This run uses the ASAP7 PDK with modified .lib files. The gates' delay, capacitance and power values were changed, so the results differ from those of the original ASAP7. The other PDK files (.lef, .gds, wire RC) are unchanged.

### config.mk
export PLATFORM = asap7
export DESIGN_NAME = complement_arbiter
export DESIGN_NICKNAME = d
export VERILOG_FILES = /design/src/rtl/complement_arbiter.sv
export SDC_FILE = /design/constraint.sdc
export NUM_CORES = 1
export LEC_CHECK = 0
export BUFFER_PORTS_ARGS = -buffer_cell BUFx4_ASAP7_75t_R
export CORE_UTILIZATION = 52
export CORNER = TC
export CTS_BUF_LIST = BUFx16f_ASAP7_75t_R
export CTS_CLUSTER_DIAMETER = 8
export CTS_CLUSTER_SIZE = 16
export DETAILED_ROUTE_END_ITERATION = 8
export GPL_ROUTABILITY_DRIVEN = 1
export HOLD_SLACK_MARGIN = 10.0
export PLACE_DENSITY_LB_ADDON = 0.25
export SYNTH_ARGS = -nofsm -noshare
export SYNTH_HDL_FRONTEND = slang
export SYNTH_SLANG_ARGS = --single-unit
export TC_NLDM_LIB_FILES = /design/modified/asap7sc7p5t_AO_RVT_TT_nldm_211120.lib /design/modified/asap7sc7p5t_INVBUF_RVT_TT_nldm_220122.lib /design/modified/asap7sc7p5t_OA_RVT_TT_nldm_211120.lib /design/modified/asap7sc7p5t_SIMPLE_RVT_TT_nldm_211120.lib /design/modified/asap7sc7p5t_SEQ_RVT_TT_nldm_220123.lib
### constraint.sdc
# times in ps, capacitances in fF
create_clock -name CLK -period 280 [get_ports CLK]
set_clock_uncertainty 20 [all_clocks]
set_input_delay 14 -clock CLK [delete_from_list [all_inputs] [get_ports CLK]]
set_output_delay 14 -clock CLK [all_outputs]
set_load 2 [all_outputs]
### src/rtl/complement_arbiter.sv
// complement_arbiter
//   Shares one WIDTH-bit two's-complement (negation) unit between two
//   requesters: requester 0 (SUB-operand path) and requester 1 (branch
//   compare/offset path). Round-robin arbitration in IDLE, one registered
//   compute stage, one transaction in flight at a time.
//
// Ports
//   CLK          rising-edge clock
//   RESET        synchronous, active-low reset
//   req0_valid   requester 0 has an operand
//   req0_data    requester 0 operand
//   req0_ready   requester 0 operand accepted this cycle
//   req1_valid   requester 1 has an operand
//   req1_data    requester 1 operand
//   req1_ready   requester 1 operand accepted this cycle
//   resp0_valid  result available for requester 0
//   resp0_ready  requester 0 consumes result
//   resp1_valid  result available for requester 1
//   resp1_ready  requester 1 consumes result
//   resp_data    negated operand, shared by both requesters
//   resp_ovf     operand was the most-negative value
//   busy         FSM not in IDLE
module complement_arbiter #(
    parameter int WIDTH = 8
) (
    input  logic             CLK,
    input  logic             RESET,
    input  logic             req0_valid,
    input  logic [WIDTH-1:0] req0_data,
    output logic             req0_ready,
    input  logic             req1_valid,
    input  logic [WIDTH-1:0] req1_data,
    output logic             req1_ready,
    output logic             resp0_valid,
    input  logic             resp0_ready,
    output logic             resp1_valid,
    input  logic             resp1_ready,
    output logic [WIDTH-1:0] resp_data,
    output logic             resp_ovf,
    output logic             busy
);

    typedef enum logic [1:0] {
        ST_IDLE = 2'd0,
        ST_CALC = 2'd1,
        ST_RESP = 2'd2
    } state_t;

    state_t           r_state;
    state_t           w_state_nxt;
    logic             r_last;
    logic             r_owner;
    logic [WIDTH-1:0] r_op;
    logic [WIDTH-1:0] r_resp_data;
    logic             r_resp_ovf;
    logic             w_grant;
    logic             w_accept;

    function automatic logic [WIDTH-1:0] f_negate(input logic [WIDTH-1:0] op);
        return ~op + {{(WIDTH-1){1'b0}}, 1'b1};
    endfunction

    // The most-negative value is its own negation; flag it.
    function automatic logic f_is_min(input logic [WIDTH-1:0] op);
        return op == {1'b1, {(WIDTH-1){1'b0}}};
    endfunction

    // Lone requester wins; under contention the one not served last wins.
    always_comb begin
        w_grant = req1_valid;
        if (req0_valid && req1_valid) begin
            w_grant = ~r_last;
        end
    end

    always_comb begin
        w_state_nxt = r_state;
        req0_ready  = 1'b0;
        req1_ready  = 1'b0;
        resp0_valid = 1'b0;
        resp1_valid = 1'b0;
        w_accept    = 1'b0;
        case (r_state)
            ST_IDLE: begin
                req0_ready = req0_valid && !w_grant;
                req1_ready = req1_valid && w_grant;
                w_accept   = req0_valid || req1_valid;
                if (w_accept) begin
                    w_state_nxt = ST_CALC;
                end
            end
            ST_CALC: begin
                w_state_nxt = ST_RESP;
            end
            ST_RESP: begin
                resp0_valid = !r_owner;
                resp1_valid = r_owner;
                if ((!r_owner && resp0_ready) || (r_owner && resp1_ready)) begin
                    w_state_nxt = ST_IDLE;
                end
            end
            default: begin
                w_state_nxt = ST_IDLE;
            end
        endcase
    end

    always_ff @(posedge CLK) begin
        if (!RESET) begin
            r_state     <= ST_IDLE;
            r_last      <= 1'b1;
            r_resp_data <= '0;
            r_resp_ovf  <= 1'b0;
        end else begin
            r_state <= w_state_nxt;
            if (w_accept) begin
                r_last <= w_grant;
            end
            // Result only moves on the CALC->RESP edge, so it is frozen in RESP.
            if (r_state == ST_CALC) begin
                r_resp_data <= f_negate(r_op);
                r_resp_ovf  <= f_is_min(r_op);
            end
        end
    end

    // Operand and owner are only meaningful after an acceptance; no reset needed.
    always_ff @(posedge CLK) begin
        if (w_accept) begin
            r_op    <= w_grant ? req1_data : req0_data;
            r_owner <= w_grant;
        end
    end

    assign resp_data = r_resp_data;
    assign resp_ovf  = r_resp_ovf;
    assign busy      = (r_state != ST_IDLE);

endmodule
### asap7_excerpts/config.mk
# Excerpt of asap7/config.mk
# The design's config.mk overrides what is set with ?=.
export DONT_USE_CELLS          = *x1p*_ASAP7* *xp*_ASAP7*
export DONT_USE_CELLS          += SDF* ICG*
export PLACE_DENSITY ?= 0.60
export MIN_ROUTING_LAYER       ?= M2
export MIN_CLK_ROUTING_LAYER   ?= M4
export MAX_ROUTING_LAYER       ?= M7
### asap7_excerpts/tech.lef
# Excerpt of asap7/lef/asap7_tech_1x_201209.lef
LAYER M1
  TYPE ROUTING ;
  DIRECTION VERTICAL ;
  PITCH 0.036 ;
  WIDTH 0.018 ;
END M1
LAYER M2
  TYPE ROUTING ;
  DIRECTION HORIZONTAL ;
  WIDTH 0.018 ;
  PITCH 0.045 0.036 ;
END M2
LAYER M3
  TYPE ROUTING ;
  DIRECTION VERTICAL ;
  PITCH 0.036 ;
  WIDTH 0.018 ;
END M3
LAYER M4
  TYPE ROUTING ;
  DIRECTION HORIZONTAL ;
  PITCH 0.048 ;
  WIDTH 0.024 ;
END M4
LAYER M5
  TYPE ROUTING ;
  DIRECTION VERTICAL ;
  PITCH 0.048 ;
  WIDTH 0.024 ;
END M5
LAYER M6
  TYPE ROUTING ;
  DIRECTION HORIZONTAL ;
  PITCH 0.064 ;
  WIDTH 0.032 ;
END M6
LAYER M7
  TYPE ROUTING ;
  DIRECTION VERTICAL ;
  PITCH 0.064 ;
  WIDTH 0.032 ;
  TYPE ROUTING ;
  DIRECTION VERTICAL ;
END M7
# Excerpt of asap7/lef/asap7sc7p5t_28_R_1x_220121a.lef
SITE asap7sc7p5t
  CLASS CORE ;
  SIZE 0.054 BY 0.270 ;
END asap7sc7p5t
### asap7_excerpts/setRC.tcl
# Excerpt of asap7/setRC.tcl
# Resistance in kohm and capacitance in fF, per um of wire. Final timing uses extracted values instead.
set_layer_rc -layer M2 -resistance 4.62311E-02 -capacitance 1.84542E-01
set_layer_rc -layer M3 -resistance 3.63251E-02 -capacitance 1.53955E-01
set_layer_rc -layer M4 -resistance 2.03083E-02 -capacitance 1.89434E-01
set_layer_rc -layer M5 -resistance 1.93005E-02 -capacitance 1.71593E-01
set_layer_rc -layer M6 -resistance 1.18619E-02 -capacitance 1.76146E-01
set_layer_rc -layer M7 -resistance 1.25311E-02 -capacitance 1.47030E-01
set_wire_rc -signal -resistance 3.23151E-02 -capacitance 1.73323E-01
set_wire_rc -clock -resistance 5.13971E-02 -capacitance 1.44549E-01
### asap7_excerpts/modified/cells.lib
/* Modified .lib (not the original ASAP7 values) */
/* Excerpt of the modified library that the flow read. Cells: for some kinds of gate, the type with
   the most total area after synthesis (run 1). Some cells of the worst setup path after layout (run
   1) are included. Delay tables are given for some arcs of that path, cut to the rows and columns
   near its slews and loads. The other tables are samples, cut to their first index points. All
   files have the units and conditions of the first. Everything else is left out. */
/* /design/modified/asap7sc7p5t_AO_RVT_TT_nldm_211120.lib (modified) */
library (asap7sc7p5t_AO_RVT_TT_nldm_211120) {
  delay_model : table_lookup;
  capacitive_load_unit (1,ff);
  leakage_power_unit : "1pW";
  time_unit : "1ps";
  voltage_unit : "1V";
  nom_voltage : 0.7;
  lu_table_template (delay_template_7x7_x1) {
    variable_1 : input_net_transition;
    variable_2 : total_output_net_capacitance;
  }
  power_lut_template (power_template_7x7_x1) {
    variable_1 : input_transition_time;
    variable_2 : total_output_net_capacitance;
  }
  cell (AO21x1_ASAP7_75t_R) {
    area : 0.08748;
    leakage_power () {
      value : 256.013;
    }
    pin (Y) {
      direction : output;
      function : "(A1 * A2) + (B)";
      timing () {
        related_pin : "A1";
        timing_sense : positive_unate;
        timing_type : combinational;
        cell_rise (delay_template_7x7_x1) {
          index_1 ("5, 10, 20");
          index_2 ("0.72, 1.44, 2.88");
          values ( \
            "17.6699, 21.1381, 27.4401", \
            "18.844, 22.3105, 28.6067", \
            "21.0007, 24.4709, 30.7799" \
          );
        }
      }
      internal_power () {
        related_pin : "B";
        when : "(!A1 * !A2)";
        rise_power (power_template_7x7_x1) {
          index_1 ("5, 10");
          index_2 ("0.72, 1.44, 2.88");
          values ( \
            "0.178897, 0.186073, 0.191948", \
            "0.171534, 0.178304, 0.184395" \
          );
        }
      }
    }
    pin (A1) {
      direction : input;
      capacitance : 0.567145;
      rise_capacitance : 0.567145;
      fall_capacitance : 0.558429;
    }
    pin (A2) {
      direction : input;
      capacitance : 0.58142;
      rise_capacitance : 0.58142;
      fall_capacitance : 0.581002;
    }
    pin (B) {
      direction : input;
      capacitance : 0.582152;
      rise_capacitance : 0.5758;
      fall_capacitance : 0.582152;
    }
  }
}
/* /design/modified/asap7sc7p5t_INVBUF_RVT_TT_nldm_220122.lib (modified) */
library (asap7sc7p5t_INVBUF_RVT_TT_nldm_211120) {
  lu_table_template (delay_template_7x7_x1) {
    variable_1 : input_net_transition;
    variable_2 : total_output_net_capacitance;
  }
  cell (BUFx2_ASAP7_75t_R) {
    area : 0.0729;
    leakage_power () {
      value : 240.11;
    }
    pin (Y) {
      direction : output;
      function : "A";
    }
    pin (A) {
      direction : input;
      capacitance : 0.518251;
      rise_capacitance : 0.518251;
      fall_capacitance : 0.518203;
    }
  }
  cell (BUFx4_ASAP7_75t_R) {
    area : 0.10206;
    pin (Y) {
      direction : output;
      function : "A";
      timing () {
        related_pin : "A";
        timing_sense : positive_unate;
        timing_type : combinational;
        cell_fall (delay_template_7x7_x1) {
          index_1 ("10, 20, 40, 80");
          index_2 ("2.88, 5.76");
          values ( \
            "33.194, 37.508", \
            "37.4523, 41.7811", \
            "46.3048, 50.6283", \
            "60.6542, 65.2472" \
          );
        }
      }
    }
    pin (A) {
      direction : input;
      capacitance : 0.522588;
      rise_capacitance : 0.522588;
      fall_capacitance : 0.522436;
    }
  }
  cell (INVx1_ASAP7_75t_R) {
    area : 0.04374;
    leakage_power () {
      value : 53.2052;
    }
    pin (Y) {
      direction : output;
      function : "!A";
      timing () {
        related_pin : "A";
        timing_sense : negative_unate;
        timing_type : combinational;
        cell_rise (delay_template_7x7_x1) {
          index_1 ("5, 10, 20");
          index_2 ("0.72, 1.44, 2.88");
          values ( \
            "6.35458, 9.05395, 14.3295", \
            "8.00341, 10.6866, 15.9279", \
            "10.6657, 14.0471, 19.4714" \
          );
        }
      }
    }
    pin (A) {
      direction : input;
      capacitance : 0.471145;
      rise_capacitance : 0.471145;
      fall_capacitance : 0.470932;
    }
  }
}
/* /design/modified/asap7sc7p5t_OA_RVT_TT_nldm_211120.lib (modified) */
library (asap7sc7p5t_OA_RVT_TT_nldm_211120) {
  lu_table_template (delay_template_7x7_x1) {
    variable_1 : input_net_transition;
    variable_2 : total_output_net_capacitance;
  }
  power_lut_template (power_template_7x7_x1) {
    variable_1 : input_transition_time;
    variable_2 : total_output_net_capacitance;
  }
  cell (OA21x2_ASAP7_75t_R) {
    area : 0.10206;
    leakage_power () {
      value : 304.076;
    }
    pin (Y) {
      direction : output;
      function : "(A1 * B) + (A2 * B)";
      internal_power () {
        related_pin : "B";
        when : "(!A1 * A2)";
        rise_power (power_template_7x7_x1) {
          index_1 ("5, 10");
          index_2 ("1.44, 2.88");
          values ( \
            "0.166483, 0.174528", \
            "0.162934, 0.170736" \
          );
        }
      }
    }
    pin (A1) {
      direction : input;
      capacitance : 0.465935;
      rise_capacitance : 0.459602;
      fall_capacitance : 0.465935;
    }
    pin (A2) {
      direction : input;
      capacitance : 0.491308;
      rise_capacitance : 0.490496;
      fall_capacitance : 0.491308;
    }
    pin (B) {
      direction : input;
      capacitance : 0.481029;
      rise_capacitance : 0.481029;
      fall_capacitance : 0.474693;
    }
  }
  cell (OAI21x1_ASAP7_75t_R) {
    area : 0.11664;
    pin (Y) {
      direction : output;
      function : "(!A1 * !A2) + (!B)";
      timing () {
        related_pin : "A1";
        timing_sense : negative_unate;
        timing_type : combinational;
        cell_rise (delay_template_7x7_x1) {
          index_1 ("20, 40, 80");
          index_2 ("2.88, 5.76, 11.52");
          values ( \
            "26.3451, 38.7073, 63.3961", \
            "33.6241, 46.2898, 70.7562", \
            "44.3505, 60.4262, 85.9527" \
          );
        }
      }
    }
    pin (A1) {
      direction : input;
      capacitance : 0.934416;
      rise_capacitance : 0.934416;
      fall_capacitance : 0.921522;
    }
    pin (A2) {
      direction : input;
      capacitance : 0.800097;
      rise_capacitance : 0.800097;
      fall_capacitance : 0.800034;
    }
    pin (B) {
      direction : input;
      capacitance : 1.05058;
      rise_capacitance : 1.04878;
      fall_capacitance : 1.05058;
    }
  }
}
/* /design/modified/asap7sc7p5t_SIMPLE_RVT_TT_nldm_211120.lib (modified) */
library (asap7sc7p5t_SIMPLE_RVT_TT_nldm_211120) {
  lu_table_template (delay_template_7x7_x1) {
    variable_1 : input_net_transition;
    variable_2 : total_output_net_capacitance;
  }
  cell (AND3x1_ASAP7_75t_R) {
    area : 0.08748;
    leakage_power () {
      value : 120.912;
    }
    pin (Y) {
      direction : output;
      function : "(A * B * C)";
      timing () {
        related_pin : "A";
        timing_sense : positive_unate;
        timing_type : combinational;
        cell_rise (delay_template_7x7_x1) {
          index_1 ("5, 10");
          index_2 ("0.72, 1.44, 2.88");
          values ( \
            "19.0558, 22.3465, 27.9742", \
            "20.1831, 23.515, 29.078" \
          );
        }
      }
    }
    pin (A) {
      direction : input;
      capacitance : 0.460009;
      rise_capacitance : 0.4595;
      fall_capacitance : 0.460009;
    }
    pin (B) {
      direction : input;
      capacitance : 0.431352;
      rise_capacitance : 0.431352;
      fall_capacitance : 0.422059;
    }
    pin (C) {
      direction : input;
      capacitance : 0.430786;
      rise_capacitance : 0.430786;
      fall_capacitance : 0.420636;
    }
  }
  cell (NAND2x1_ASAP7_75t_R) {
    area : 0.08748;
    leakage_power () {
      value : 185.208;
    }
    pin (Y) {
      direction : output;
      function : "(!A) + (!B)";
      timing () {
        related_pin : "A";
        timing_sense : negative_unate;
        timing_type : combinational;
        cell_rise (delay_template_7x7_x1) {
          index_1 ("5, 10");
          index_2 ("0.72, 1.44, 2.88");
          values ( \
            "10.9997, 14.1418, 20.2702", \
            "12.818, 16.0632, 22.1712" \
          );
        }
      }
    }
    pin (A) {
      direction : input;
      capacitance : 0.881263;
      rise_capacitance : 0.881263;
      fall_capacitance : 0.849034;
    }
    pin (B) {
      direction : input;
      capacitance : 0.881395;
      rise_capacitance : 0.88007;
      fall_capacitance : 0.881395;
    }
  }
  cell (NOR2x2_ASAP7_75t_R) {
    area : 0.1458;
    leakage_power () {
      value : 280.655;
    }
    pin (Y) {
      direction : output;
      function : "(!A * !B)";
      timing () {
        related_pin : "B";
        timing_sense : negative_unate;
        timing_type : combinational;
        cell_fall (delay_template_7x7_x1) {
          index_1 ("80, 160");
          index_2 ("1.44, 2.88");
          values ( \
            "19.1348, 24.5756", \
            "25.5611, 32.9487" \
          );
        }
      }
    }
    pin (A) {
      direction : input;
      capacitance : 1.73771;
      rise_capacitance : 1.67638;
      fall_capacitance : 1.73771;
    }
    pin (B) {
      direction : input;
      capacitance : 1.84575;
      rise_capacitance : 1.84575;
      fall_capacitance : 1.83917;
    }
  }
  cell (OR3x1_ASAP7_75t_R) {
    area : 0.08748;
    leakage_power () {
      value : 97.7986;
    }
    pin (Y) {
      direction : output;
      function : "(A) + (B) + (C)";
      timing () {
        related_pin : "A";
        timing_sense : positive_unate;
        timing_type : combinational;
        cell_rise (delay_template_7x7_x1) {
          index_1 ("5, 10, 20");
          index_2 ("0.72, 1.44");
          values ( \
            "16.3648, 20.1289", \
            "18.4259, 22.1829", \
            "21.9621, 25.7283" \
          );
        }
      }
    }
    pin (A) {
      direction : input;
      capacitance : 0.597424;
      rise_capacitance : 0.597424;
      fall_capacitance : 0.595306;
    }
    pin (B) {
      direction : input;
      capacitance : 0.558593;
      rise_capacitance : 0.54716;
      fall_capacitance : 0.558593;
    }
    pin (C) {
      direction : input;
      capacitance : 0.558881;
      rise_capacitance : 0.546383;
      fall_capacitance : 0.558881;
    }
  }
  cell (XNOR2x2_ASAP7_75t_R) {
    area : 0.16038;
    leakage_power () {
      value : 425.767;
    }
    pin (Y) {
      direction : output;
      function : "(A * B) + (!A * !B)";
      timing () {
        related_pin : "A";
        timing_sense : positive_unate;
        timing_type : combinational;
        when : "B";
        cell_rise (delay_template_7x7_x1) {
          index_1 ("5, 10, 20");
          index_2 ("1.44, 2.88");
          values ( \
            "23.4613, 27.4207", \
            "24.6983, 28.6572", \
            "27.1069, 31.0527" \
          );
        }
      }
    }
    pin (A) {
      direction : input;
      capacitance : 0.933749;
      rise_capacitance : 0.929657;
      fall_capacitance : 0.933749;
    }
    pin (B) {
      direction : input;
      capacitance : 0.902734;
      rise_capacitance : 0.902734;
      fall_capacitance : 0.802339;
    }
  }
}
/* /design/modified/asap7sc7p5t_SEQ_RVT_TT_nldm_220123.lib (modified) */
library (asap7sc7p5t_SEQ_RVT_TT_nldm_220123) {
  lu_table_template (delay_template_7x7) {
    variable_1 : input_net_transition;
    variable_2 : total_output_net_capacitance;
  }
  power_lut_template (passive_power_template_7x1) {
    variable_1 : input_transition_time;
  }
  cell (DFFHQNx1_ASAP7_75t_R) {
    area : 0.2916;
    leakage_power () {
      value : 238.926;
    }
    pin (QN) {
      direction : output;
      function : "IQN";
      timing () {
        related_pin : "CLK";
        timing_sense : non_unate;
        timing_type : rising_edge;
        cell_fall (delay_template_7x7) {
          index_1 ("10, 20");
          index_2 ("2.88, 5.76, 11.52");
          values ( \
            "49.7601, 59.95, 76.8638", \
            "52.4425, 62.635, 79.5546" \
          );
        }
      }
    }
    pin (CLK) {
      direction : input;
      capacitance : 0.384536;
      rise_capacitance : 0.384318;
      fall_capacitance : 0.384536;
      internal_power () {
        when : "(!D * !QN)";
        fall_power (passive_power_template_7x1) {
          index_1 ("5, 10, 20");
          values ( \
            "0.677128, 0.673078, 0.666117" \
          );
        }
      }
    }
    pin (D) {
      direction : input;
      capacitance : 0.452646;
      rise_capacitance : 0.452646;
      fall_capacitance : 0.450122;
    }
    ff (IQN,IQNN) {
      clocked_on : "CLK";
      next_state : "!D";
    }
  }
}
(results with the modified .lib)
# ---- Cells and area after synthesis (run 1), for the excerpt's cell types
# lib_cell n total_area_um2
set synth_cell_usage {}
lappend synth_cell_usage {DFFHQNx1 21 6.124}
lappend synth_cell_usage {OA21x2 19 1.939}
lappend synth_cell_usage {AO21x1 11 0.962}
lappend synth_cell_usage {NAND2x1 9 0.787}
lappend synth_cell_usage {INVx1 16 0.700}
lappend synth_cell_usage {AND3x1 7 0.612}
lappend synth_cell_usage {XNOR2x2 3 0.481}
lappend synth_cell_usage {BUFx2 5 0.364}
lappend synth_cell_usage {OR3x1 3 0.262}
lappend synth_cell_usage {OAI21x1 2 0.233}
lappend synth_cell_usage {NOR2x2 1 0.146}
lappend synth_cell_usage {{types not in the excerpt (13)} 29 3.412}
lappend synth_cell_usage {{all cells} 126 16.023}

# ---- Cell delays on the worst setup path of the routed design (run 1)
# With extracted wires. A load is pins plus wire; the timer also models wire resistance, so a delay can differ from the table's value at that load.
dict set report layout_path_start {
  path_type {reg-to-output}
  launch_clk_at_ps 44.0
}
# lib_cell arc edges wire_delay_in_ps in_slew_ps load_fF cell_delay_ps
set layout_arcs {}
lappend layout_arcs {DFFHQNx1 {CLK to QN} {rise to fall} 0.0 12.4 6.32 61.7}
lappend layout_arcs {OAI21x1 {A1 to Y} {fall to rise} 1.2 48.6 7.73 57.5}
lappend layout_arcs {NOR2x2 {B to Y} {rise to fall} 0.7 87.9 1.85 21.3}
lappend layout_arcs {BUFx4 {A to Y} {fall to fall} 0.1 22.8 2.11 37.5}
dict set report layout_capture {
  arrival_ps 224.2
  required_ps 246.0
  setup_slack_ps 21.8
}

(results with the modified .lib)
==> impl_metrics.py, run 1 <==
metrics = {
    "synthesis": {
        "synth_top_cell_by_area": "DFFHQNx1",
        "yosysMostFrequentCell": "DFFHQNx1",
        "syn_area_um2": 16.0,
        "yosysSeqAreaShare_pct": 38.2,
        "synth_cell_types": 24,
        "netlist.area_leader.share_pct": 38.2,
        "ys_ff_latch": 21,
        "syn_inst": 126,
        "synth_async_sr_flop_share_pct": 0,
        "synth.area.top_cells": "DFFHQNx1, OA21x2, OA211x2",
        "synth_nets": 148,
        "yosysWarnings": 1,
        "avgSynthCellArea_um2": 0.127,
        "synth_common_cells": "DFFHQNx1, OA21x2, INVx1, AO21x1, OA211x2",
        "synth_top_flop_cell": "DFFHQNx1",
    },
    "clock_network": {
        "post-cts-setup-buffers": 0,
        "cts_buffers": 3,
        "hold_buffers": 2,
        "clock_path_buffers": 2,
        "post_cts_resize_count": 0,
        "clk_latency_ps": 44,
        "root_buffer": "BUFx16f",
        "tritoncts": "built",
        "htree_levels": 1,
        "cts.clk_slew.worst_paths_ps": 12,
        "cts.sinks": 21,
    },
    "power": {
        "powerDensity_nw_per_um2": 19400,
        "leakage_nw": 30.4,
        "ir_worst_vdd_mv": 13.2,
    },
    "sta": {
        "final-setup-viol-count": 0,
        "max_freq_mhz": 3870,
        "period_needed_ps": 258,
        "slew_viol_final": 0,
        "tns_ps": 0,
        "relSlewSlack_pct": 72.5,
        "rsz0062_at_grt": "no",
        "tightest_slew_ps": 87.9,
        "hold_viol": 0,
        "fin_crit_sh_pct": 92.2,
    },
    "detailed_routing": {
        "via_per_inst": 5.60,
        "drtIter0Drc": 21,
        "antenna_left": 0,
        "drt_pass1_iterations": 2,
        "post_drt_wl_per_cell_um": 1.34,
        "drc": 0,
        "drt-total-wl_um": 268,
        "num_vias": 1120,
    },
    "placement": {
        "gp_congestion": 0.500,
        "port-buffer-count": 35,
        "hpwl_um": 223,
        "post-place-cells": 194,
    },
    "worst_setup_path": {
        "cp_max_fo": 10,
        "path_delay_family": "flip-flops",
        "crit_path_cell_trace": "OAI21x1 > NOR2x2 > BUFx4",
        "crit_arrival_ps": 224,
        "critPathSlowestCell": "DFFHQNx1",
        "slowest_delay_ps": 62,
        "critical_path_class": "flip-flop to primary output",
        "crit_required_ps": 246,
        "start_kind": "flip-flop",
        "cp.buffers_inverters": 1,
        "crit_path_end_kind": "primary output",
    },
    "layout": {
        "antenna_cells": 0,
        "n_fill_cell": 158,
        "drive_above_1_share_pct": 53.8,
        "ff_latch_area_um2": 6.12,
        "area_growth_pct": 33.2,
        "multi_input_area_um2": 8.54,
        "final_nets": 183,
        "fin_cells": 200,
    },
    "global_route": {
        "grt_pass1_wl_um": 477,
        "grt_util_all_layers_pct": 6.35,
        "grt_pass1_vias": 1127,
        "grt_max_degree": 16,
        "grt_overflow": 0,
    },
    "floorplanning": {
        "num_io_pins": 36,
        "die-height_um": 7.55,
        "dieWidth_um": 7.55,
        "dieArea_um2": 57.0,
        "initial_utilization_pct": 53.9,
        "row_count": 20,
        "core_um2": 29.7,
    },
    "run_status": {
        "status": "finished clean",
    },
    "min_path": {
        "hold_class": "input port to flip-flop",
    },
    "flow_run": {
        "max_cap_violations": 0,
    },
}
==> report_power, final <==
part / switching (mW) / internal, mW
Sequential: 0.0131 / 0.132
Combinational: 0.0324 / 0.0712
Clock: 0.0303 / 0.135
==> per-layer routing <==
metal | global-route usage [%] | wire length, um
M7 | 0 | 0
M6 | 0 | 0
M5 | 3.38 | 13
M4 | 3.52 | 29
M3 | 12.0 | 123
M2 | 12.5 | 101
==> registers in the layout, summed over array words and instances, names as in the netlist <==
| name | cells |
|---|---|
| r_op | 8 |
| resp_data | 8 |
| r_state | 2 |
| r_last | 1 |
| r_owner | 1 |
| resp_ovf | 1 |
==> layout make-up <==
| type | instances | area share, % |
|---|---|---|
| clock buffers | 3 | 4.51 |
| clock inverters | 1 | 0.342 |
| inverters | 17 | 3.55 |
| multi-input cells | 81 | 40.0 |
| flip-flops and latches | 21 | 28.7 |
| well taps | 40 | 5.46 |
| repair buffers | 37 | 17.4 |
==> through the flow <==
step	total power, mW	setup slack, ps	util (%)	hold slack (ps)	instance area (um^2)
after floorplan	0.222	72.7	-	22.4	16.0
after global placement	0.250	70.8	67.8	29.4	20.2
after detailed placement	0.251	68.9	67.8	30.4	20.2
after CTS	0.416	21.2	71.8	10.7	21.3
after global routing	0.424	9.15	71.8	10.2	21.3
final	0.414	21.8	71.8	10.3	21.3
==> worst reg2reg max path, stage delays in order, from the launching register on <==
cell	delay [ps]
DFFHQNx1	53
AND5x1	45
AND3x1	29
XNOR2x2	38
OA21x2	25
==> placed cells by master, fill, tap and decap left out, drive strengths merged <==
cell type | netlist | final
AND4 | 1 | 1
AND3 | 7 | 7
AOI211 | 1 | 1
XOR2 | 3 | 3
NAND2 | 10 | 10
OA21 | 19 | 19
AOI21 | 2 | 2
OA211 | 11 | 11
INV | 17 | 18
OR2 | 2 | 2
DFFHQN | 21 | 21
NOR2 | 1 | 1
XNOR2 | 3 | 3
AND2 | 4 | 4
BUF | 7 | 40
OR3 | 3 | 3
AO21 | 11 | 11
AND5 | 1 | 1
OAI21 | 2 | 2
==> cell families after synthesis <==
group,Yosys count,synth area share (%)
AOI/OAI and AO/OA,46,30.1
xor gates and xnor gates,6,6.01
buffers and inverters,24,8.46
DFF,21,38.2
and+or+nand+nor,29,17.2
==> final timing paths <==
kind / depth (start not counted) / slack, ps / endpoint / from
setup / recovery: 3 / 22 / req1_ready / r_last
hold / removal: 3 / 10 / r_op[1] / req0_data[1]
setup reg to reg: 4 / 65 / resp_data[7] / r_op[1]
hold reg to reg: 1 / 31 / resp_data[6] / resp_data[6]
(Power assumes the default switching activity.)
==> run 2, diff against run 1 <==
Settings changed: CORE_MARGIN set to 1.2, PLACE_DENSITY set to 0.8, PLACE_DENSITY_LB_ADDON 0.25 to unset.
(results with the modified .lib)
==> run 2 against run 1 <==
Compared with the run above:
- final cell count unchanged
- flip-flop and latch count did not move
- sequential power barely moved
- via count is 0.18% higher
- non-clock buffer count unchanged
- fmax rose by 0.62%
- routed wire length grew 3.7%
- critical path type unchanged
- utilization down 0.098 points
==> impl_metrics.py, run 2 (synthesis results as in run 1) <==
metrics = {
    "sta": {
        "rsz0062_at_grt": "no",
        "worst_hold_slack_ps": 11.8,
        "fin_crit_sh_pct": 91.6,
        "final-setup-viol-count": 0,
        "tightest_slew_ps": 88.4,
        "tns_ps": 0,
        "period_needed_ps": 257,
        "max_freq_mhz": 3900,
        "hold_viol": 0,
        "relSlewSlack_pct": 72.4,
        "slew_viol_final": 0,
    },
    "worst_setup_path": {
        "crit_path_end_kind": "primary output",
        "crit_arrival_ps": 223,
        "cp.buffers_inverters": 1,
        "crit_path_cell_trace": "OAI21x1 > NOR2x2 > BUFx4",
        "cp_max_fo": 10,
        "slowest_delay_ps": 62,
        "critical_path_class": "flip-flop to primary output",
        "start_kind": "flip-flop",
        "critPathSlowestCell": "DFFHQNx1",
        "path_delay_family": "flip-flops",
        "crit_required_ps": 246,
    },
    "global_route": {
        "grt_max_degree": 16,
        "grt_pass1_wl_um": 482,
        "grt_util_all_layers_pct": 6.05,
        "grt_overflow": 0,
        "grt_pass1_vias": 1158,
    },
    "floorplanning": {
        "dieWidth_um": 7.95,
        "die-height_um": 7.95,
        "row_count": 20,
        "initial_utilization_pct": 53.9,
        "num_io_pins": 36,
        "dieArea_um2": 63.2,
        "core_um2": 29.7,
    },
    "placement": {
        "port-buffer-count": 35,
        "gp_congestion": 0.500,
        "hpwl_um": 230,
    },
    "clock_network": {
        "clock_path_buffers": 2,
        "cts.clk_slew.worst_paths_ps": 11,
        "post-cts-setup-buffers": 0,
        "htree_levels": 1,
        "tritoncts": "built",
        "cts_buffers": 3,
        "cts.sinks": 21,
        "root_buffer": "BUFx16f",
        "clk_latency_ps": 43,
    },
    "layout": {
        "n_fill_cell": 157,
        "final_nets": 183,
        "fin_util_pct": 71.7,
        "drive_above_1_share_pct": 53.1,
        "final_cell_mix": "BUFx4, DFFHQNx1, OA21x2",
        "area_growth_pct": 33.0,
        "antenna_cells": 0,
        "layout_commonest_cell": "BUFx4",
    },
    "power": {
        "power_mw": 0.412,
        "power_frac_seq_pct": 35.3,
        "pwr-share-comb_pct": 25.1,
        "leakage_nw": 30.4,
        "switchingPower_mw": 0.0742,
        "swShare_pct": 18.0,
        "powerDensity_nw_per_um2": 19300,
        "internal_power_mw": 0.337,
        "clkPwrFrac_pct": 39.6,
        "ir_worst_vdd_mv": 12.9,
    },
    "detailed_routing": {
        "via_per_inst": 5.61,
        "drc": 0,
        "drt_pass1_iterations": 3,
        "antenna_left": 0,
        "post_drt_wl_per_cell_um": 1.39,
        "num_vias": 1122,
        "drtIter0Drc": 21,
        "drt-total-wl_um": 278,
    },
    "flow_run": {
        "max_cap_violations": 0,
    },
    "run_status": {
        "status": "finished clean",
    },
    "min_path": {
        "hold_class": "input port to flip-flop",
    },
}
run 2: changes by cell type in the layout (fill, tap and decap cells not counted):
cell   change
INVx1      +1
INVx3      -1
run 2: routing by layer:
| layer | global-route usage (%) | vias up | wire, um |
|---|---|---|---|
| M6 | 0 | 0 | 0 |
| M2 | 12.0 | 558 | 102 |
| M4 | 3.66 | 15 | 37 |
| M1 | - | 494 | - |
| M3 | 10.9 | 55 | 121 |
| M5 | 3.41 | 0 | 17 |
| M7 | 0 | - | 0 |
run 2: repair_timing:
action | 4_1_cts | 5_1_grt
hold buffers | 2 | 0
endpoints found under the hold margin | 4 | 0
resized for setup | 0 | 0
run 2: final cells by class:
type / count / area [um^2] / share of cell area (%)
multi-input combinational: 81 / 8.54 / 40.1
timing repair buffer: 37 / 3.72 / 17.4
sequential: 21 / 6.12 / 28.7
clock inverter: 1 / 0.0437 / 0.205
clock buffer: 3 / 0.962 / 4.51
tap: 40 / 1.17 / 5.47
inverter: 17 / 0.758 / 3.56
run 2: final timing paths:
check	cells after the start	slack [ps]	startpoint	end
worst max-delay path	3	23	r_last	req1_ready
worst min-delay path	3	12	req0_data[4]	r_op[4]
worst max register to register	4	67	r_op[3]	resp_data[7]
worst min register to register	1	30	resp_data[6]	resp_data[6]
run 2: per-stage QoR:
step	instances	setup slack [ps]	area, um^2
floorplan	126	72.7	16.0
global placement	194	70.6	20.2
detailed placement	194	67.0	20.2
CTS	200	21.8	21.3
global route	200	12.7	21.3
finish	200	23.4	21.3
run 2: worst reg2reg max path: cells and delay by family (launching register included):
family	cells	stage delay, ps
xor+xnor	1	38
compound gates	1	25
simple gates	2	75
flops	1	53
run 2: power by group through the flow:
stage,combinational [mW],sequential (mW),clock (mW)
finish,0.103,0.145,0.163
global route,0.108,0.147,0.167
CTS,0.104,0.145,0.164
detailed placement,0.103,0.148,0
global placement,0.103,0.147,0
floorplan,0.0766,0.145,0
==> run 3, diff against run 2 <==
Settings changed: BUFFER_PORTS_ARGS -buffer_cell BUFx4_ASAP7_75t_R to unset, CORE_UTILIZATION 52 to 55, CTS_CLUSTER_DIAMETER 8 to 20, DONT_BUFFER_PORTS set to 1, PLACE_DENSITY 0.8 to 0.73.
(results with the modified .lib)
==> run 3 against run 2 <==
Compared with the run above:
- clock-buffer cell count is the same
- via count down 1.9%
- sequential power hardly changed
- critical path depth fell by 1
- fmax rose by 9.3%
- combinational power fell by 17%
- flip-flop and latch count unchanged
- first-iteration DRC count did not move
- final cell count shrank 8.0%
- non-clock buffer count down 14
==> impl_metrics.py, run 3 (synthesis results as in run 1) <==
metrics = {
    "worst_setup_path": {
        "critPathSlowestCell": "DFFHQNx1",
        "start_kind": "flip-flop",
        "crit_path_cell_trace": "OAI21x1 > AND3x1",
        "cp_max_fo": 10,
        "slowest_delay_ps": 62,
        "crit_required_ps": 246,
        "critical_path_class": "flip-flop to primary output",
        "crit_arrival_ps": 201,
        "crit_path_end_kind": "primary output",
    },
    "clock_network": {
        "clk_latency_ps": 43,
        "htree_levels": 1,
        "post-cts-setup-buffers": 0,
        "clock_path_buffers": 2,
        "root_buffer": "BUFx16f",
        "cts_buffers": 3,
        "cts.clk_slew.worst_paths_ps": 12,
        "cts.sinks": 21,
        "tritoncts": "built",
        "post_cts_resize_count": 0,
    },
    "power": {
        "ir_worst_vdd_mv": 20.6,
        "powerDensity_nw_per_um2": 20600,
        "leakage_nw": 24.3,
    },
    "detailed_routing": {
        "drt_pass1_iterations": 4,
        "dr.max_layer_used": "M5",
        "dr_wl_m3_um": 115,
        "via_per_inst": 5.98,
        "antenna_left": 0,
        "post_drt_wl_per_cell_um": 1.47,
        "wl_m4_um": 41,
        "drc": 0,
        "drt-total-wl_um": 271,
        "wl_m2_um": 102,
        "num_vias": 1101,
        "drtIter0Drc": 21,
    },
    "global_route": {
        "grt_pass1_vias": 1070,
        "grt_pass1_wl_um": 444,
        "grt_overflow": 0,
        "grt_max_degree": 16,
        "grt_util_all_layers_pct": 5.68,
    },
    "layout": {
        "drive_above_1_share_pct": 49.3,
        "final_cell_mix": "BUFx2, DFFHQNx1, OA21x2",
        "area_growth_pct": 20.1,
        "layout_commonest_cell": "BUFx2",
        "multi_input_area_um2": 8.54,
        "antenna_cells": 0,
        "ff_latch_area_um2": 6.12,
        "final_nets": 169,
        "n_fill_cell": 143,
    },
    "sta": {
        "final-setup-viol-count": 0,
        "tns_ps": 0,
        "worst_hold_slack_ps": 11.7,
        "rsz0062_at_grt": "no",
        "tightest_slew_ps": 87.9,
        "slew_viol_final": 0,
        "period_needed_ps": 235,
        "fin_crit_sh_pct": 83.8,
        "max_freq_mhz": 4260,
        "relSlewSlack_pct": 72.5,
        "hold_viol": 0,
    },
    "floorplanning": {
        "dieArea_um2": 60.8,
        "initial_utilization_pct": 58.4,
        "dieWidth_um": 7.80,
        "die-height_um": 7.80,
        "core_um2": 27.4,
        "row_count": 19,
        "num_io_pins": 36,
    },
    "placement": {
        "gp_congestion": 0.504,
        "port-buffer-count": 0,
        "hpwl_um": 208,
    },
    "run_status": {
        "status": "finished clean",
    },
    "flow_run": {
        "max_cap_violations": 0,
    },
    "min_path": {
        "hold_class": "input port to flip-flop",
    },
}
run 3: changes by cell type in the layout (fill, tap and decap cells not counted), sizes merged:
cell / before / now
BUF: 40 / 26
run 3: per-stage QoR:
step	utilization, %	instance area, um^2	std cells	power, mW	setup WS [ps]
final	70.2	19.2	184	0.396	45.3
after global routing	70.2	19.2	184	0.406	36.8
after CTS	70.2	19.2	184	0.398	45.3
after detailed placement	60.3	16.5	157	0.221	68.6
after global placement	60.3	16.5	157	0.220	70.6
after floorplan	-	16.0	126	0.222	72.7
run 3: repair_timing:
item,in CTS,in global routing
setup endpoints to repair,0,0
hold buffers,23,0
hold endpoints to repair,21,0
run 3: area by class of cell:
class | instances | area share [%]
Multi-Input combinational cell | 81 | 44.4
Sequential cell | 21 | 31.8
Inverter | 17 | 3.94
Tap cell | 38 | 5.76
Timing Repair Buffer | 23 | 8.71
Clock inverter | 1 | 0.379
Clock buffer | 3 | 5.00
run 3: worst paths after layout:
check | startpoint | endpoint | slack, ps | cells past startpoint
min | req1_valid | r_state[0] | 12 | 3
max | r_last | req0_ready | 45 | 2
min reg2reg | resp_data[6] | resp_data[6] | 30 | 1
max reg2reg | r_last | r_op[3] | 54 | 4
run 3: routing by layer:
| layer | up-vias | global-route usage (%) |
|---|---|---|
| M7 | - | 0 |
| M6 | 0 | 0 |
| M5 | 0 | 1.85 |
| M4 | 14 | 4.17 |
| M3 | 67 | 10.9 |
| M2 | 554 | 11.0 |
| M1 | 466 | - |
run 3: critical path, delay by kind of cell, from the launching register on:
kind | cells | cell delay [ps]
DFF | 1 | 62
AOI/OAI and AO/OA | 1 | 58
and+or+nand+nor | 1 | 36
run 3: where the power goes:
group | internal [mW] | switching, mW
combinational | 0.0545 | 0.0314
sequential | 0.132 | 0.0128
clock | 0.135 | 0.0306
total | 0.321 | 0.0747
